[src/rtl/fifo_rd_stream.sv]
// Read-side adapter for the single-clock FIFO: issues ren, captures the
// registered dout a cycle later and serves it on a valid/ready stream.
module fifo_rd_stream #(
  parameter int dw = 32,
  parameter int cw = 16
) (
  input  logic          clk,
  input  logic          rst_n,
  input  logic          fifo_empty,
  input  logic [dw-1:0] fifo_dout,
  output logic          fifo_ren,
  output logic [dw-1:0] out_data,
  output logic          out_valid,
  input  logic          out_ready,
  input  logic          flush,
  output logic [cw-1:0] xfer_cnt
);

  // Stream handshake: a word transfers on every rising edge where
  // out_valid && out_ready; while out_valid=1 and out_ready=0 the word holds.

  logic [dw-1:0] buf_q [0:2];
  logic [1:0]    occ;
  logic          rd_pend;

  logic [dw-1:0] buf_n [0:2];
  logic [1:0]    occ_n;
  logic [1:0]    tail;
  logic          pop;

  // Issue only when the word can be guaranteed a slot when it lands.
  assign fifo_ren  = rst_n && !fifo_empty && !flush &&
                     (({1'b0, occ} + {2'b00, rd_pend}) < 3'd3);
  assign out_valid = (occ != 2'd0);
  assign out_data  = out_valid ? buf_q[0] : '0;
  assign pop       = out_valid && out_ready && !flush;

  always_comb begin
    for (int i = 0; i < 3; i++) buf_n[i] = buf_q[i];
    occ_n = occ;
    tail  = occ;
    if (pop) begin
      buf_n[0] = buf_q[1];
      buf_n[1] = buf_q[2];
      buf_n[2] = '0;
      tail     = occ - 2'd1;
      occ_n    = occ - 2'd1;
    end
    if (rd_pend) begin
      case (tail)
        2'd0:    buf_n[0] = fifo_dout;
        2'd1:    buf_n[1] = fifo_dout;
        2'd2:    buf_n[2] = fifo_dout;
        default: ;
      endcase
      if (tail != 2'd3) occ_n = occ_n + 2'd1;
    end
  end

  always_ff @(posedge clk or negedge rst_n) begin
    if (!rst_n) begin
      for (int i = 0; i < 3; i++) buf_q[i] <= '0;
      occ      <= 2'd0;
      rd_pend  <= 1'b0;
      xfer_cnt <= '0;
    end else begin
      rd_pend <= fifo_ren;
      if (flush) begin
        // Buffered words and the word landing this edge are discarded.
        for (int i = 0; i < 3; i++) buf_q[i] <= '0;
        occ <= 2'd0;
      end else begin
        for (int i = 0; i < 3; i++) buf_q[i] <= buf_n[i];
        occ <= occ_n;
      end
      if (pop) xfer_cnt <= xfer_cnt + 1'b1;
    end
  end

  a_no_overflow: assert property (@(posedge clk) disable iff (!rst_n)
    !(occ == 2'd3 && rd_pend && !pop && !flush));

endmodule
[config.mk]
export PLATFORM = asap7
export DESIGN_NAME = fifo_rd_stream
export DESIGN_NICKNAME = d
export VERILOG_FILES = /design/src/rtl/fifo_rd_stream.sv
export SDC_FILE = /design/constraint.sdc
export NUM_CORES = 1
export LEC_CHECK = 0
export ABC_AREA = 1
export BUFFER_PORTS_ARGS = -buffer_cell BUFx2_ASAP7_75t_R
export CAP_MARGIN = 5
export CORE_MARGIN = 1
export CORE_UTILIZATION = 35
export CORNER = WC
export DETAILED_ROUTE_END_ITERATION = 7
export HOLD_SLACK_MARGIN = 12.0
export PLACE_DENSITY_LB_ADDON = 0.25
export SLEW_MARGIN = 5
export SYNTH_ARGS = -nofsm -noshare
export SYNTH_HDL_FRONTEND = slang
export SYNTH_SLANG_ARGS = --single-unit
[constraint.sdc]
# times in ps, capacitances in fF
create_clock -name clk -period 520 [get_ports clk]
set_input_delay 104 -clock clk [delete_from_list [all_inputs] [get_ports clk]]
set_output_delay 104 -clock clk [all_outputs]
set_load 1 [all_outputs]
==> results of run 1 <==
## cells in the final DEF, fill, tap and decap left out, types with 9 or more instances in the layout
master and count:
OAI21x1 162, DFFASRHQNx1 115, TIEHIx1 115, AND2x2 37, AO21x1 34, NOR2x1 45
NAND3x1 69, NAND2x1 41, AOI21x1 105, INVx1 87, BUFx6f 13, BUFx10 16
INVx3 9, BUFx2 97
## cells by family (layout without fill, tap and decap cells)
group           Yosys count  count (layout)  synth area share [%]
simple gates            200             200                  20.2
other cells               1             115                0.0387
xor+xnor                  8               8                  1.14
flops                   115             115                  38.6
buf+inv                 165             250                  9.03
compound gates          308             308                  30.9
## registers in the layout, summed over array words and instances, names as in the netlist
signal,count
buf_q,96
xfer_cnt,16
occ,2
rd_pend,1
## critical path, cell delays in order (launching register included)
cell	delay, ps
DFFASRHQNx1	109
BUFx3	70
OA211x2	67
BUFx2	34
## worst paths after layout
check | endpoint | slack, ps | cells past startpoint
worst max-delay path | fifo_ren | 12 | 3
worst min-delay path | buf_q[66]$_DFF_PN0_ | 17 | 3
worst max register to register | buf_q[46]$_DFF_PN0_ | 30 | 8
worst min register to register | xfer_cnt[14]$_DFFE_PN0P_ | 84 | 1
max in group asynchronous | buf_q[86]$_DFF_PN0_ | 337 | 4
min in group asynchronous | buf_q[73]$_DFF_PN0_ | 32 | 3
## power by group through the flow
stage,combinational [uW],clock [uW],sequential [uW]
6_report,71.6,227,134
5_1_grt,76.2,237,134
3_3_place_gp,70.6,0,137
2_1_floorplan,50.6,0,136
4_1_cts,72.0,229,134
3_5_place_dp,70.9,0,137
## timing repair
item,CTS,global route
setup endpoints to repair,33,19
setup buffers,2,0
gates resized for setup,5,3
hold endpoints to repair,26,0
pin swaps,1,0
hold buffers,4,0
## metal layers
metal | global-route usage [%] | vias up
M7 | 0 | -
M6 | 0 | 0
M5 | 1.93 | 0
M4 | 1.95 | 61
M3 | 15.1 | 347
M2 | 18.5 | 4376
M1 | - | 2876
## through the flow
step / setup TNS, ps / setup WS, ps / cell area [sq um]
2_1_floorplan: 0 / 78.3 / 118
3_3_place_gp: 0 / 54.0 / 126
3_5_place_dp: 0 / 45.4 / 126
4_1_cts: 0 / 8.51 / 132
5_1_grt: -5.42 / -4.16 / 132
6_report: 0 / 12.1 / 132
## area by class of cell
| cell class | instances | share of cell area [%] |
|---|---|---|
| clock buffers | 19 | 2.82 |
| clock inverters | 13 | 1.24 |
| inverters | 93 | 3.23 |
| multi-input cells | 516 | 44.9 |
| flip-flops and latches | 115 | 33.1 |
| well taps | 132 | 2.92 |
| tie cells | 115 | 3.82 |
| repair buffers | 125 | 8.05 |
==> reports/results.ini, run 1 <==
[timing]
finalHoldViolCount=0
fin_crit_ps=508
worstMarginPinSlew_ps=247
setup_viol=0
finalCritPeriodShare_pct=97.7
fmax_mhz=1970
max_slew_margin_pct=22.8
grt_setup_unrepaired=yes
clock_skew_ps=8.21
maxSlewViolCount=0
fin_hold_ws_ps=17.2

[worst_setup_path]
critical_path_class=reg -> out
endpoint_kind=output port
worstPathArrival_ps=404
cp_data_required_time_ps=416
worstSetupStartpointType=flop
reg2reg_from=occ[0]$_DFF_PN0_
path_max_fanout=15
cp-startpoint=occ[1]$_DFF_PN0_

[finish]
antenna_cells=0
regArea_sq_um=43.6
n_fill_cell=1618
multi_input_area_sq_um=59.1
syn_to_final_growth_pct=16.8
layout-drive-gt1-share_pct=22.0
layout.cells.non_filler=1128
nets=1020
final_util_pct=41.3

[detailed_routing]
routedWlPerCell_microns=2.15
routed-wl-m3_microns=1180
route.m4.wl_microns=163
vias=7660
drt_iter0_drc=111
wl_microns=2430
dr.max_layer_used=M5
wl_m2_microns=1020
firstDrtPassIters=4
drc=0
via_per_inst=6.79
ant_nets=0

[placed_design]
port_buffers=86
gp_congestion=0.544
hpwl_microns=1570
dpl.cell_count=1090

[synthesis]
synth_most_common_cell=OAI21x1
synth_top_flop_cell=DFFASRHQNx1
synth_area_leaders=DFFASRHQNx1, OAI21x1, AOI21x1
synth.distinct_cells=29
netlist_area_sq_um=113
async_flop_share_pct=100
yosys-top-cells-count=OAI21x1, DFFASRHQNx1, AOI21x1, INVx1, NAND3x1
ys_seq_elements=115
yosys.area.top_type_share_pct=38.6
ys_warn_count=1
yosysTopAreaCell=DFFASRHQNx1
syn_avg_cell_area_sq_um=0.142
ys_seq_area_share_pct=38.6
syn_inst=797

[power]
pwr-share-clk_pct=52.5
sequentialPowerShare_pct=31.0
internal_power_uw=279
p_comb_share_pct=16.6
cellPowerDensity_nw_per_um2=3280
peakVddDrop_v=0.00159
p_leak_uw=1.43
power.total_uw=432
p_sw_share_pct=35.1
netSwitchingPower_uw=152

[floorplanning]
rows=66
die_height_microns=20.0
core_area_sq_um=319
ioPinCount=87
die_area_sq_um=398
start_util_pct=35.3
dieWidth_microns=20.0

[clock_tree]
cts_buffers=17
clock_sinks=115
root_buffer=BUFx4
cts_tree=built
cts_buffer_depth=2
h-tree-depth=4
clkLatencyLatePin_ps=123
clkTransAtPathRegs_ps=24

[job]
cap_violations=0

[global_route]
grt_pass1_vias=7297
track_usage_pct=7.68
grt-ovfl-total=0
grt_max_degree=67
grt_pass1_wl_microns=3930

[run_status]
status=finished clean

[min_path]
hp-class=in -> reg
hp-start=fifo_dout[2]

No activity file was read; power rests on OpenSTA's default activity.
==> run 2, diff against run 1 <==
--- a/config.mk
+++ b/config.mk
@@ -9,8 +9,9 @@
 export BUFFER_PORTS_ARGS = -buffer_cell BUFx2_ASAP7_75t_R
 export CAP_MARGIN = 5
 export CORE_MARGIN = 1
-export CORE_UTILIZATION = 35
+export CORE_UTILIZATION = 50
 export CORNER = WC
+export CTS_CLUSTER_DIAMETER = 5
 export DETAILED_ROUTE_END_ITERATION = 7
 export HOLD_SLACK_MARGIN = 12.0
 export PLACE_DENSITY_LB_ADDON = 0.25
==> reports/results.ini, run 2 (synthesis results as in run 1) <==
[run_status]
status=finished clean  ; unchanged

[clock_tree]
root_buffer=BUFx4  ; unchanged
cts_buffers=17  ; unchanged
clkTransAtPathRegs_ps=23  ; was 24 ps
h-tree-depth=4  ; unchanged
clkLatencyLatePin_ps=122  ; was 123 ps
cts_buffer_depth=2  ; unchanged
clock_sinks=115  ; unchanged
cts_tree=built  ; unchanged

[finish]
antenna_cells=0  ; unchanged
mostFrequentLayoutCell=OAI21x1  ; unchanged
layout_common_cells=OAI21x1, DFFASRHQNx1, TIEHIx1, AOI21x1, BUFx2  ; unchanged
syn_to_final_growth_pct=16.2  ; was 16.8%
layout-drive-gt1-share_pct=22.1  ; was 22.0%
largest_register_ffs=96  ; unchanged
reg_top3=buf_q: 96 flops, xfer_cnt: 16 flops, occ: 2 flops  ; unchanged
nets=1023  ; was 1020
regMostFlops=buf_q  ; unchanged
n_fill_cell=1238  ; was 1618

[detailed_routing]
dr.max_layer_used=M5  ; unchanged
wl_microns=2280  ; was 2430 microns
ant_nets=0  ; unchanged
routed-wl-m3_microns=1140  ; was 1180 microns
vias=7770  ; was 7660
routedWlPerCell_microns=2.06  ; was 2.15 microns
route.m4.wl_microns=248  ; was 163 microns
drt_iter0_drc=93  ; was 111
drc=0  ; unchanged
via_per_inst=7.01  ; was 6.79
wl_m2_microns=834  ; was 1020 microns
firstDrtPassIters=4  ; unchanged

[timing]
grt_setup_unrepaired=yes  ; unchanged
clock_skew_ps=7.22  ; was 8.21 ps
max_slew_margin_pct=21.1  ; was 22.8%
fin_crit_ps=509  ; was 508 ps
fmax_mhz=1970  ; about the same
maxSlewViolCount=0  ; unchanged
setup_viol=0  ; unchanged
finalCritPeriodShare_pct=97.8  ; was 97.7%
worstMarginPinSlew_ps=253  ; was 247 ps
finalHoldViolCount=0  ; unchanged
fin_ws_ps=11.3  ; was 12.1 ps

[global_route]
grt_pass1_vias=7046  ; was 7297
grt-ovfl-total=0  ; unchanged
track_usage_pct=9.90  ; was 7.68%
grt_pass1_wl_microns=3630  ; was 3930 microns
grt_max_degree=66  ; was 67

[placed_design]
port_buffers=86  ; unchanged
gp_congestion=0.531  ; was 0.544
dp_slack_ps=24.9  ; was 45.4 ps
hpwl_microns=1490  ; was 1570 microns

[floorplanning]
die_height_microns=17.0  ; was 20.0 microns
ioPinCount=87  ; unchanged
core_area_sq_um=222  ; was 319 sq um
rows=55  ; was 66
die_area_sq_um=290  ; was 398 sq um
dieWidth_microns=17.0  ; was 20.0 microns
start_util_pct=50.8  ; was 35.3%

[power]
peakVddDrop_v=0.00161  ; was 0.00159 V
p_leak_uw=1.44  ; was 1.43 uW
cellPowerDensity_nw_per_um2=3400  ; was 3280 nW/um^2
power.total_uw=446  ; was 432 uW

[min_path]
hp-class=in -> reg  ; unchanged

[worst_setup_path]
endpoint_kind=output port  ; unchanged
worstPathArrival_ps=405  ; was 404 ps
path_max_fanout=37  ; was 15
worstSetupStartpointType=flop  ; unchanged
cp_data_required_time_ps=416  ; about the same
critical_path_class=reg -> out  ; unchanged

[job]
cap_violations=0  ; unchanged

-- run 2: changes by cell type in the layout (fill, tap and decap cells not counted), moves of 4 or more --
cell,change
INVx5,-4
BUFx10,+5
BUFx2,+5
BUFx6f,-5
-- run 2: stage by stage --
| stage | util, % | hold WS [ps] | std cells | setup TNS, ps | area, sq um |
|---|---|---|---|---|---|
| 4_1_cts | 58.8 | 13.8 | 1102 | -414 | 131 |
| 6_report | 59.1 | 18.0 | 1108 | 0 | 131 |
| 3_5_place_dp | 56.2 | 84.8 | 1068 | 0 | 125 |
| 3_3_place_gp | 56.2 | 84.1 | 1068 | 0 | 125 |
| 2_1_floorplan | - | 75.8 | 911 | 0 | 118 |
| 5_1_grt | 59.1 | 12.8 | 1108 | -96.0 | 131 |
-- run 2: cell type report --
type / count / area, sq um / area share, %
multi-input combinational: 516 / 59.1 / 45.1
inverter: 93 / 4.24 / 3.23
tap: 110 / 3.21 / 2.44
tie: 115 / 5.03 / 3.83
timing repair buffer: 128 / 10.7 / 8.13
clock inverter: 6 / 0.452 / 0.344
clock buffer: 25 / 4.88 / 3.72
sequential: 115 / 43.6 / 33.2
-- run 2: final timing paths --
kind,startpoint,endpoint,slack (ps),depth (start not counted)
worst max register to register,occ[1]$_DFF_PN0_,buf_q[90]$_DFF_PN0_,30,8
worst max-delay path,occ[1]$_DFF_PN0_,out_data[22],11,4
worst min-delay path,fifo_dout[9],buf_q[73]$_DFF_PN0_,18,3
max in group asynchronous,rst_n,buf_q[12]$_DFF_PN0_,326,4
min in group asynchronous,rst_n,buf_q[52]$_DFF_PN0_,32,3
worst min register to register,xfer_cnt[14]$_DFFE_PN0P_,xfer_cnt[14]$_DFFE_PN0P_,84,1
-- run 2: power breakdown --
part | internal (uW) | switching [uW]
combinational | 22.2 | 47.6
clock | 155 | 86.6
sequential | 130 | 3.79
total | 307 | 138
-- run 2: metal layers --
metal  track usage (%)  vias to the layer above
M1                   -                     2881
M2                23.7                     4346
M3                19.7                      479
M4                2.84                       64
M5                2.30                        0
M6                   0                        0
M7                   0                        -
-- run 2: repair_timing --
item	CTS	global route
gates cloned	0	1
setup buffers	0	2
setup endpoints to repair	34	34
resized for setup	9	6
hold buffers	3	3
hold endpoints to repair	24	3
pin swaps	0	1
-- run 2: worst max-delay path: stages, from the launching register on --
cell	delay (ps)
DFFASRHQNx1	116
NAND2x2	38
BUFx10	54
AND2x2	40
BUFx2	27
==> run 3, diff against run 2 <==
--- a/config.mk
+++ b/config.mk
@@ -8,9 +8,10 @@
 export ABC_AREA = 1
 export BUFFER_PORTS_ARGS = -buffer_cell BUFx2_ASAP7_75t_R
 export CAP_MARGIN = 5
-export CORE_MARGIN = 1
+export CORE_MARGIN = 1.5
 export CORE_UTILIZATION = 50
 export CORNER = WC
+export CTS_BUF_LIST = BUFx8_ASAP7_75t_R
 export CTS_CLUSTER_DIAMETER = 5
 export DETAILED_ROUTE_END_ITERATION = 7
 export HOLD_SLACK_MARGIN = 12.0
==> reports/results.ini, run 3 (synthesis results as in run 1) <==
[worst_setup_path]
worstPathArrival_ps=393  ; was 405 ps
endpoint_kind=output port  ; unchanged
worstSetupStartpointType=flop  ; unchanged
path_max_fanout=25  ; was 37
r2r_slack_ps=42  ; was 30 ps
r2r_cells=7  ; was 8
critical_path_class=reg -> out  ; unchanged
reg2reg_from=occ[1]$_DFF_PN0_  ; unchanged
r2r_end=buf_q[55]$_DFF_PN0_  ; was buf_q[90]$_DFF_PN0_
cp_data_required_time_ps=416  ; about the same

[finish]
regMostFlops=buf_q  ; unchanged
largest_register_ffs=96  ; unchanged
layout_common_cells=OAI21x1, DFFASRHQNx1, TIEHIx1, AOI21x1, BUFx2  ; unchanged
syn_to_final_growth_pct=14.6  ; was 16.2%
antenna_cells=0  ; unchanged
final_util_pct=58.0  ; was 59.1%
reg_top3=buf_q: 96 flops, xfer_cnt: 16 flops, occ: 2 flops  ; unchanged
nets=1013  ; was 1023
n_fill_cell=1205  ; was 1238
layout-drive-gt1-share_pct=21.2  ; was 22.1%
mostFrequentLayoutCell=OAI21x1  ; unchanged

[timing]
fin_crit_ps=497  ; was 509 ps
maxSlewViolCount=0  ; unchanged
max_slew_margin_pct=10.9  ; was 21.1%
clock_skew_ps=5.58  ; was 7.22 ps
finalHoldViolCount=0  ; unchanged
grt_setup_unrepaired=no  ; was yes
finalCritPeriodShare_pct=95.5  ; was 97.8%
setup_viol=0  ; unchanged
tns_ps=0  ; unchanged
fmax_mhz=2010  ; was 1970 MHz
worstMarginPinSlew_ps=285  ; was 253 ps

[detailed_routing]
routedWlPerCell_microns=2.07  ; was 2.06 microns
wl_m2_microns=871  ; was 834 microns
drc=0  ; unchanged
vias=7728  ; was 7770
routed-wl-m3_microns=1130  ; was 1140 microns
ant_nets=0  ; unchanged
via_per_inst=7.03  ; was 7.01
route.m4.wl_microns=211  ; was 248 microns
drt_iter0_drc=78  ; was 93
wl_microns=2270  ; was 2280 microns
firstDrtPassIters=3  ; was 4

[global_route]
grt_pass1_vias=7246  ; was 7046
grt_pass1_wl_microns=3750  ; was 3630 microns
track_usage_pct=8.87  ; was 9.90%
grt_max_degree=66  ; unchanged
grt-ovfl-total=0  ; unchanged

[power]
peakVddDrop_v=0.00140  ; was 0.00161 V
cellPowerDensity_nw_per_um2=3000  ; was 3400 nW/um^2
p_leak_uw=1.39  ; was 1.44 uW
power.total_uw=388  ; was 446 uW

[run_status]
status=finished clean  ; unchanged

[clock_tree]
clkTransAtPathRegs_ps=22  ; was 23 ps
clkLatencyLatePin_ps=89  ; was 122 ps
root_buffer=BUFx8  ; was BUFx4
post-cts-setup-buffer-count=0  ; unchanged
cts_buffer_depth=2  ; unchanged
h-tree-depth=4  ; unchanged
cts_tree=built  ; unchanged
clock_sinks=115  ; unchanged
cts_buffers=17  ; unchanged

[placed_design]
port_buffers=86  ; unchanged
hpwl_microns=1500  ; was 1490 microns
gp_congestion=0.516  ; was 0.531

[floorplanning]
core_area_sq_um=223  ; was 222 sq um
ioPinCount=87  ; unchanged
dieWidth_microns=18.0  ; was 17.0 microns
die_area_sq_um=325  ; was 290 sq um
die_height_microns=18.0  ; was 17.0 microns
start_util_pct=50.6  ; was 50.8%
rows=55  ; unchanged

[min_path]
hp-class=in -> async  ; was in -> reg

[job]
cap_violations=0  ; unchanged

## run 3: through the flow
step                hold slack [ps]  worst slack [ps]  area (sq um)  std cells
global placement               84.9              36.3           125       1066
finish                         30.4              23.2           129       1099
floorplan                      75.8              78.3           118        911
global route                   25.7              8.63           129       1099
detailed placement             85.7              32.1           125       1066
CTS                            28.3              5.52           129       1099
## run 3: worst max-delay path by stage
stage | slack [ps] | start | endpoint | cells after the start
floorplan | 78 | occ[0]$_DFF_PN0_ | out_data[22] | 6
global placement | 36 | out_ready | buf_q[78]$_DFF_PN0_ | 9
detailed placement | 32 | out_ready | buf_q[84]$_DFF_PN0_ | 9
CTS | 6 | occ[1]$_DFF_PN0_ | out_data[7] | 4
global route | 9 | occ[1]$_DFF_PN0_ | out_data[7] | 4
finish | 23 | occ[1]$_DFF_PN0_ | out_data[7] | 4
## run 3: cell type report
class	count	area (sq um)	share of cell area, %
clock buffer	19	3.32	2.57
clock inverter	13	0.816	0.631
multi-input combinational	516	59.1	45.7
inverter	93	4.24	3.28
sequential	115	43.6	33.7
tie	115	5.03	3.89
tap	110	3.21	2.48
timing repair buffer	118	9.97	7.71
## run 3: critical path: stages, from the launching register on
cell and delay [ps]:
DFFASRHQNx1 110, NAND2x2 50, BUFx4f 63, AND2x2 46, BUFx2 28
## run 3: timing repair
item / CTS / global route
resized for setup: 6 / 1
endpoints found under the setup margin: 27 / 17
endpoints found under the hold margin: 2 / 0
cloned: 0 / 0
hold buffers: 1 / 0
## run 3: layer usage
layer | share of wire, % | track usage, % | vias to the layer above
M2 | 38 | 20.9 | 4367
M7 | 0 | 0 | -
M6 | 0 | 0 | 0
M1 | - | - | 2862
M3 | 50 | 17.9 | 436
M4 | 9.3 | 2.34 | 63
M5 | 2.6 | 2.14 | 0
## run 3: report_power, final
part / internal (uW) / leakage (uW) / switching, uW
registers: 130 / 0.219 / 3.76
logic: 21.6 / 1.10 / 47.3
clock network: 102 / 0.0733 / 82.4
